`src/rtl/udp_rx_packer_if.sv`:
```
// udp_rx_packer_if: bundles the byte-stream input and the packed-packet output
// of udp_rx_packer.
//   udp_rec_data_valid / udp_rec_rdata : incoming UDP payload byte stream
//   rx_data / rx_data_length           : packed packet and its byte count
//   rx_data_valid / rx_data_ready      : output handshake
//   rx_truncated                       : presented packet overflowed capacity
//   rx_drop_cnt                        : saturating count of dropped packets
// master = stream source / packet consumer, slave = the packer.
interface udp_rx_packer_if #(
    parameter int MAX_BYTES = 120
);
    logic                   udp_rec_data_valid;
    logic [7:0]             udp_rec_rdata;
    logic [MAX_BYTES*8-1:0] rx_data;
    logic [15:0]            rx_data_length;
    logic                   rx_data_valid;
    logic                   rx_data_ready;
    logic                   rx_truncated;
    logic [7:0]             rx_drop_cnt;

    modport master (
        output udp_rec_data_valid, udp_rec_rdata, rx_data_ready,
        input  rx_data, rx_data_length, rx_data_valid, rx_truncated, rx_drop_cnt
    );

    modport slave (
        input  udp_rec_data_valid, udp_rec_rdata, rx_data_ready,
        output rx_data, rx_data_length, rx_data_valid, rx_truncated, rx_drop_cnt
    );
endinterface

```
`src/rtl/udp_rx_packer.sv`:
```
// udp_rx_packer: packs a contiguous burst of UDP payload bytes into one wide
// word (first byte in the MSBs) and presents it with a valid/ready handshake.
// Packets that arrive while the previous one is still presented are dropped
// whole and counted.
// Ports:
//   rgmii_clk : sole clock, rising edge
//   rst       : asynchronous, active-high reset
//   bus       : udp_rx_packer_if.slave (byte stream in, packed packet out)
//
// state | meaning
// ------+-----------------------------------------------------------
// IDLE  | waiting for the first byte of a new packet
// RECV  | accumulating payload bytes into the packing register
// HOLD  | packet presented on rx_data, waiting for rx_data_ready
module udp_rx_packer #(
    parameter int MAX_BYTES = 120
) (
    input  logic           rgmii_clk,
    input  logic           rst,
    udp_rx_packer_if.slave bus
);
    localparam int          DW  = MAX_BYTES * 8;
    localparam logic [15:0] CAP = 16'(MAX_BYTES);

    typedef enum logic [1:0] {
        IDLE = 2'd0,
        RECV = 2'd1,
        HOLD = 2'd2
    } state_t;

    state_t          r_state;
    state_t          w_next;
    logic [DW-1:0]   r_data;
    logic [15:0]     r_count;
    logic [15:0]     r_len;
    logic            r_trunc_flag;
    logic            r_trunc;
    logic            r_drop_active;
    logic [7:0]      r_drop_cnt;

    logic            w_vld;
    logic            w_start;
    logic            w_recv_byte;
    logic            w_end;
    logic            w_drop_rise;

    assign w_vld       = bus.udp_rec_data_valid;
    // The tail of a dropped packet must never look like a new packet.
    assign w_start     = (r_state == IDLE) && w_vld && !r_drop_active;
    assign w_recv_byte = (r_state == RECV) && w_vld;
    assign w_end       = (r_state == RECV) && !w_vld;
    assign w_drop_rise = (r_state == HOLD) && w_vld && !r_drop_active;

    always_ff @(posedge rgmii_clk or posedge rst) begin
        if (rst) begin
            r_state <= IDLE;
        end else begin
            r_state <= w_next;
        end
    end

    always_comb begin
        w_next = r_state;
        case (r_state)
            IDLE:    if (w_start)           w_next = RECV;
            RECV:    if (!w_vld)            w_next = HOLD;
            HOLD:    if (bus.rx_data_ready) w_next = IDLE;
            default:                        w_next = IDLE;
        endcase
    end

    always_ff @(posedge rgmii_clk or posedge rst) begin
        if (rst) begin
            r_data        <= '0;
            r_count       <= '0;
            r_len         <= '0;
            r_trunc_flag  <= 1'b0;
            r_trunc       <= 1'b0;
            r_drop_active <= 1'b0;
            r_drop_cnt    <= '0;
        end else begin
            if (w_start) begin
                r_data       <= {bus.udp_rec_rdata, {(DW-8){1'b0}}};
                r_count      <= 16'd1;
                r_trunc_flag <= 1'b0;
            end else if (w_recv_byte) begin
                // Slot select by compare keeps every part-select constant.
                for (int i = 1; i < MAX_BYTES; i++) begin
                    if (r_count == 16'(i)) begin
                        r_data[DW-1-8*i -: 8] <= bus.udp_rec_rdata;
                    end
                end
                if (r_count >= CAP) begin
                    r_trunc_flag <= 1'b1;
                end
                if (r_count != 16'hFFFF) begin
                    r_count <= r_count + 16'd1;
                end
            end

            if (w_end) begin
                r_len   <= r_count;
                r_trunc <= r_trunc_flag;
            end

            // Any byte seen in HOLD marks the whole burst as dropped until
            // the stream goes idle.
            r_drop_active <= w_vld && (r_drop_active || (r_state == HOLD));

            if (w_drop_rise && (r_drop_cnt != 8'hFF)) begin
                r_drop_cnt <= r_drop_cnt + 8'd1;
            end
        end
    end

    assign bus.rx_data        = r_data;
    assign bus.rx_data_length = r_len;
    assign bus.rx_data_valid  = (r_state == HOLD);
    assign bus.rx_truncated   = r_trunc;
    assign bus.rx_drop_cnt    = r_drop_cnt;
endmodule

```
`src/flat_wrapper.sv`:
```
// flat-port wrapper written by rule: the top's interface ports become plain ports
module udp_rx_packer_flat 
#(
    parameter int MAX_BYTES = 120
)
  (rgmii_clk, rst, bus_udp_rec_data_valid, bus_udp_rec_rdata, bus_rx_data_ready, bus_rx_data, bus_rx_data_length, bus_rx_data_valid, bus_rx_truncated, bus_rx_drop_cnt);
  udp_rx_packer_if #(.MAX_BYTES(MAX_BYTES)) bus_i ();
  input  logic rgmii_clk;
  input  logic rst;
  input wire logic [$bits(bus_i.udp_rec_data_valid)-1:0] bus_udp_rec_data_valid;
  input wire logic [$bits(bus_i.udp_rec_rdata)-1:0] bus_udp_rec_rdata;
  input wire logic [$bits(bus_i.rx_data_ready)-1:0] bus_rx_data_ready;
  output wire logic [$bits(bus_i.rx_data)-1:0] bus_rx_data;
  output wire logic [$bits(bus_i.rx_data_length)-1:0] bus_rx_data_length;
  output wire logic [$bits(bus_i.rx_data_valid)-1:0] bus_rx_data_valid;
  output wire logic [$bits(bus_i.rx_truncated)-1:0] bus_rx_truncated;
  output wire logic [$bits(bus_i.rx_drop_cnt)-1:0] bus_rx_drop_cnt;
  assign bus_i.udp_rec_data_valid = bus_udp_rec_data_valid;
  assign bus_i.udp_rec_rdata = bus_udp_rec_rdata;
  assign bus_i.rx_data_ready = bus_rx_data_ready;
  assign bus_rx_data = bus_i.rx_data;
  assign bus_rx_data_length = bus_i.rx_data_length;
  assign bus_rx_data_valid = bus_i.rx_data_valid;
  assign bus_rx_truncated = bus_i.rx_truncated;
  assign bus_rx_drop_cnt = bus_i.rx_drop_cnt;
  udp_rx_packer #(.MAX_BYTES(MAX_BYTES)) u_core (.rgmii_clk(rgmii_clk), .rst(rst), .bus(bus_i));
endmodule
```
`config.mk`:
```
export PLATFORM = asap7
export DESIGN_NAME = udp_rx_packer_flat
export DESIGN_NICKNAME = d
export VERILOG_FILES = /design/src/rtl/udp_rx_packer_if.sv /design/src/rtl/udp_rx_packer.sv /design/src/flat_wrapper.sv
export SDC_FILE = /design/constraint.sdc
export NUM_CORES = 2
export LEC_CHECK = 0
export BUFFER_PORTS_ARGS = -buffer_cell BUFx2_ASAP7_75t_R
export CORE_UTILIZATION = 25
export CORNER = TC
export DETAILED_ROUTE_END_ITERATION = 12
export GPL_ROUTABILITY_DRIVEN = 0
export PLACE_DENSITY = 0.56
export SYNTH_ARGS = -nofsm -noshare
export SYNTH_HDL_FRONTEND = slang
export SYNTH_SLANG_ARGS = --single-unit
export TNS_END_PERCENT = 1
```
`constraint.sdc`:
```
# times in ps, capacitances in fF
create_clock -name rgmii_clk -period 3760 [get_ports rgmii_clk]
set_input_delay 0 -clock rgmii_clk [delete_from_list [all_inputs] [get_ports rgmii_clk]]
set_output_delay 0 -clock rgmii_clk [all_outputs]
set_load 1 [all_outputs]
```
# After elaboration in Yosys (flattened, before gate mapping)
# Index checks and enable logic that the tools add are counted.
[op_classes] bitwise_logic=0 mul=0 n_mux=131 reduce_logical=256 n_lt_le_gt_ge=1 n_shift=0 eq_ne=126 n_addsub=2 n_div=0
[op_table] op="$mux W952" n=2
[op_table] op="$mux W8" n=119
[op_table] op="$eq A16 B7 Y1 const B" n=56
[op_table] op="$eq A16 B6 Y1 const B" n=32
[op_table] op="$eq A16 B5 Y1 const B" n=16
[op_table] op="$reduce_bool A2 Y1" n=122
[op_table] op="$reduce_and A2 Y1" n=121
[op_table] op="$eq A16 B4 Y1 const B" n=8
[op_table] op="$eq A16 B3 Y1 const B" n=4
[op_table] op="$mux W16" n=3
[op_table] op="$eq A16 B2 Y1 const B" n=2
[op_table] op="$add A16 B1 Y16 const B" n=1
[op_table] op="$eq A16 B1 Y1 const B" n=1
[op_table] op="$ge A16 B7 Y1 const B" n=1
[op_table] op="$ne A16 B16 Y1 const B" n=1
[op_table] op="$add A8 B1 Y8 const B" n=1
[op_table] op="$logic_and A1 B1 Y1" n=8
[op_table] op="$ne A8 B8 Y1 const B" n=1
[op_table] op="$mux W2" n=3
[op_table] op="$pmux W2 S3" n=1
[op_table] op="$ne A2 B2 Y1 const B" n=2
[op_table] op="$mux W1" n=3
[op_table] op="$reduce_and A3 Y1" n=1
[op_table] op="$eq A2 B1 Y1 const B" n=1
[op_table] op="5 further kinds" n=6
[totals] input_bits=12 out_inout_bits=986 latchBits=0 mem_bits_ro=0 ff_bits=1005 n_memories=0 ram_bits=0 elab_cells=643

# Logic depth before layout (Yosys ltp)
[logic_depth] ltp_word=5 mapped_depth=8

# Worst setup path before layout
# OpenSTA, ideal clock, no wires.
[synth_path] path_kind="reg2reg" startpoint="reg u_core.r_count[9]" endpoint="reg u_core.r_data[753], in the netlist u_core.bus.rx_data[753]" path_stages_with_launch=9 t_arrival_ps=297.4 t_required_ps=3741.2 slack_ps=3443.7 synth_period_minus_slack_ps=316.3 cell_sequence="DFFASRHQNx1 > AND4x1 > BUFx6f > BUFx12f > AND4x1 > BUFx6f > BUFx3 > AND4x1 > AO21x2"
[synth_between] elab_chain_cells=3
[synth_rtl] item="start: declaration" line_no="udp_rx_packer.sv:34" text="logic [15:0] r_count;"
[synth_rtl] item="start signal: assignment" line_no="udp_rx_packer.sv:97" text="r_count <= r_count + 16'd1;"
[synth_rtl] item="$eq A16 B5 Y1" line_no="udp_rx_packer.sv:89" text="if (r_count == 16'(i)) begin"
[synth_rtl] item="$reduce_bool A2 Y1 (no line)"
[synth_rtl] item="$reduce_and A2 Y1 (no line)"
[synth_rtl] item="end signal: assignment" line_no="udp_rx_packer.sv:83" text="r_data <= {bus.udp_rec_rdata, {(DW-8){1'b0}}};"
[synth_rtl] item="end signal: indexed assignment" line_no="udp_rx_packer.sv:90" text="r_data[DW-1-8*i -: 8] <= bus.udp_rec_rdata;"
[synth_rtl] item="end: declaration" line_no="udp_rx_packer.sv:33" text="logic [DW-1:0] r_data;"
# Every way passes these cells.
# A chain may end at the register's enable or synchronous reset.

# Worst setup path in the final report
[layout_path] startpoint="reg u_core.r_count[6]" endpoint="reg u_core.r_data[839], in the netlist u_core.bus.rx_data[839]"
[layout_between] elab_chain_cells=3
[layout_rtl] item="$eq A16 B4 Y1" line_no="udp_rx_packer.sv:89"
[layout_rtl] item="$reduce_bool A2 Y1 (no line)"
[layout_rtl] item="$reduce_and A2 Y1 (no line)"
# Every way passes these cells.

==> implementation parameters <==
Parameter                              Value

Route
  Routed WL    28.92 mm
  Number of vias per cell    8.177
  Number of iterations in the first detailed-routing pass    5
  Total vias in the final route    62880
  DR WL/cell    3.761 um
  Number of design rule violations left after detail routing    0
  Remaining number of nets flagged by the antenna check after routing    0
  Number of DRC markers in iteration 0    1642

Yosys
  Xor-xnor portion of the synthesized cell area    0.08576%
  Number of unique standard cell types used by synthesis    39
  Synth Cell Area    748.0 sq um
  Main flop type after synthesis    DFFASRHQNx1_ASAP7_75t_R
  Synth Register Bits    1005
  Post-synthesis share of cell area spent on and, or, nand and nor gates    22.73%
  Post-synthesis instance total    5373
  Synthesized area per cell    0.1392 sq um
  Share of synthesized area occupied by flip-flops and latches    50.93%
  Fraction of the mapped netlist area in adder cells    0%
  Share of the synthesized area in compound gates (AO/OA/AOI/OAI)    14.63%
  Async S/R FF share, synth    100.0%
  Yosys synthesis warning count    1
  Combinational family with the most area after synthesis    simple AND/OR/NAND/NOR gates

Setup path
  Library cell contributing the largest single delay on the critical path    OR4x1_ASAP7_75t_R
  Delay of the slowest critical-path stage    102 ps
  Worst path cell trace    INVx1 -> OR4x1 -> BUFx3 -> BUFx3 -> BUFx3 -> BUFx6f -> BUFx24 -> OR4x1 -> OA211x2
  Data arrival time of the critical path    870 ps
  Worst Reg-to-Reg Cells    9
  Minimum setup slack among reg-to-reg paths    2982 ps
  Startpoint Class    flip-flop
  Worst endpoint required time    3852 ps
  Worst setup EP type    flip-flop
  Worst flop-to-flop path endpoint    u_core.bus.rx_data[839]
  Critical path start-end classification    flip-flop to flip-flop
  Crit-path max FO    89
  Worst R2R Start    u_core.r_count[6]
  Top cell by count, worst path    BUFx3_ASAP7_75t_R

Timing
  Period utilisation layout    20.70%
  Tightest slew margin relative to the limit    -17.29%
  Top achievable clock speed    1285 MHz
  Number of endpoints failing setup at the final stage    0
  RSZ-0062 raised after global routing    false
  Worst clock skew on the final layout    10.11 ps
  Final critical-path required period    778.1 ps
  Final hold violations    0
  Final setup TNS    0 ps
  Final count of pins violating max slew    45
  Slew at the pin closest to its max-slew limit    375.3 ps

Cells and area
  Filler cell count in the final layout    13520
  Number of diodes added for antenna fixing    0
  Fraction of layout instances using a drive strength above 1    26.26%
  Number of nets in the final layout    7044
  Layout-stage area growth over the synthesis result    18.90%

GRT
  Overall global routing resource usage    10.25%
  Vias in the first global route    53430
  Overall overflow remaining after global route    0
  Maximum number of pins on one net before global-route repair    155
  Global-route wire length before repair    39.33 mm

Place
  Detailed Place HPWL    19.12 mm
  Port Buffer Count    997

Power
  Worst vdd ir    631.7 uV
  Power, Total    746.8 uW
  Pwr dens    839.8 nW/um^2
  Static leakage power    709.1 nW

Floorplanning
  Effective utilization at floorplan    25.10%
  Placeable core region    2981 sq um
  Die area    3215 sq um
  Chip Width    56.70 um
  I/O pin total    998
  Num rows    202
  Height of the chip    56.70 um

Clock tree
  Worst-case clock buffer depth    3
  Post-CTS setup buffer count    0
  Clock tree from TritonCTS    done
  Post-CTS clock slew at the launch and capture registers of the worst setup and hold paths    17 ps
  Clock insertion delay at the later pin of the skew report    102 ps
  Clock buffers created by TritonCTS    60
  Depth of the CTS H-tree    2
  Number of sinks driven by the clock tree    1005
  Cell chosen for the clock root    BUFx16f_ASAP7_75t_R

Run
  Max-cap violations    0

Worst hold path
  Hold EP    u_core.r_drop_active
  Launch instance of the worst min-delay path    bus_udp_rec_data_valid
  Worst min-delay path class    input port to flip-flop
  Worst Hold Path Cells    7

Outcome
  Outcome    complete, but fails checks
  Violated checks    slew limit
sequential cells by signal, summed over array words and instances, names as in the netlist:
name / count
u_core.r_drop_active: 1
u_core.r_state: 2
u_core.bus.rx_data: 960
u_core.r_trunc_flag: 1
u_core.bus.rx_truncated: 1
u_core.bus.rx_drop_cnt: 8
u_core.r_count: 16
u_core.bus.rx_data_length: 16
cell usage after synthesis, types with 29 or more instances:
master                   count  area share, %
AND4x1_ASAP7_75t_R         519            7.1
AO21x1_ASAP7_75t_R         477            5.6
BUFx3_ASAP7_75t_R           55           0.64
OA211x2_ASAP7_75t_R        433            6.8
NOR2x1_ASAP7_75t_R         521            6.1
OR3x1_ASAP7_75t_R           40           0.47
NAND2x1_ASAP7_75t_R         48           0.56
OR4x1_ASAP7_75t_R          438            6.0
AO21x2_ASAP7_75t_R          77            1.1
AND3x1_ASAP7_75t_R          82           0.96
BUFx2_ASAP7_75t_R          478            4.7
OA21x2_ASAP7_75t_R          29           0.40
DFFASRHQNx1_ASAP7_75t_R   1005             51
INVx1_ASAP7_75t_R         1016            5.9
layout make-up:
class	instances	area, sq um	area share (%)
Multi-Input combinational cell	2798	280.1	31.49
Clock buffer	88	30.03	3.377
Clock inverter	24	4.141	0.4656
Inverter	1016	44.48	5.002
Tie cell	1005	43.96	4.943
Timing Repair Buffer	1146	87.93	9.887
Tap cell	608	17.73	1.994
Sequential cell	1005	381.0	42.84
cell usage in the layout, fill, tap and decap left out, types with 29 or more instances in the layout:
master | netlist | final
AND3x1_ASAP7_75t_R | 82 | 82
AND4x1_ASAP7_75t_R | 519 | 518
AO21x1_ASAP7_75t_R | 477 | 477
AO21x2_ASAP7_75t_R | 77 | 77
BUFx2_ASAP7_75t_R | 478 | 1049
BUFx24_ASAP7_75t_R | 0 | 58
BUFx3_ASAP7_75t_R | 55 | 78
DFFASRHQNx1_ASAP7_75t_R | 1005 | 1005
INVx1_ASAP7_75t_R | 1016 | 1015
NAND2x1_ASAP7_75t_R | 48 | 48
NOR2x1_ASAP7_75t_R | 521 | 521
OA211x2_ASAP7_75t_R | 433 | 433
OA21x2_ASAP7_75t_R | 29 | 29
OR3x1_ASAP7_75t_R | 40 | 40
OR4x1_ASAP7_75t_R | 438 | 438
TIEHIx1_ASAP7_75t_R | 1 | 1005
critical path: cells and delay by family (launching register included):
family                 cells  cell delay, ps
AO/OA/AOI/OAI              1              37
buffers and inverters      6             384
flip-flops                 1              85
AND/OR/NAND/NOR            2             165
power by group:
group	switching, mW	internal (mW)	leakage [nW]
registers	0.00685	0.196	142
logic	0.191	0.0446	515
clock network	0.127	0.181	51.6
total	0.324	0.422	709
logic make-up after synthesis:
kind of cell           after synthesis
AND/OR/NAND/NOR                   1739
buffers and inverters             1569
AO/OA/AOI/OAI                     1055
flip-flops                        1005
XOR/XNOR                             4
other                                1
timing repair:
item	CTS	global route
endpoints found under the hold margin	429	0
hold buffers	44	0
resized for setup	0	0
layer usage:
metal	track usage [%]	wire length, um
M7	0	1
M5	1.275	593
M4	4.842	4150
M2	23.44	10310
M6	0	14
M3	20.59	13850
worst max-delay path by stage:
stage,startpoint,endpoint,slack [ps]
6_report,u_core.r_count[6],u_core.bus.rx_data[839],2982
4_1_cts,u_core.r_count[6],u_core.bus.rx_data[842],3025
5_1_grt,u_core.r_count[6],u_core.bus.rx_data[842],2981
2_1_floorplan,rst,u_core.bus.rx_data[0],936
3_5_place_dp,u_core.r_count[6],u_core.bus.rx_data[891],3029
3_3_place_gp,u_core.r_count[6],u_core.bus.rx_data[925],3041
through the flow:
| step | setup WS (ps) | instances | utilization, % | hold WS [ps] | area (sq um) |
|---|---|---|---|---|---|
| 2_1_floorplan | 935.8 | 6377 | - | 12.32 | 791.9 |
| 3_5_place_dp | 3029 | 7530 | 28.53 | 26.37 | 850.3 |
| 6_report | 2982 | 7690 | 29.84 | 15.32 | 889.4 |
| 5_1_grt | 2981 | 7690 | 29.84 | 9.101 | 889.4 |
| 4_1_cts | 3025 | 7686 | 29.78 | 0.7665 | 887.7 |
| 3_3_place_gp | 3041 | 7530 | 28.53 | 25.88 | 850.3 |
No activity file was read; power rests on OpenSTA's default activity.
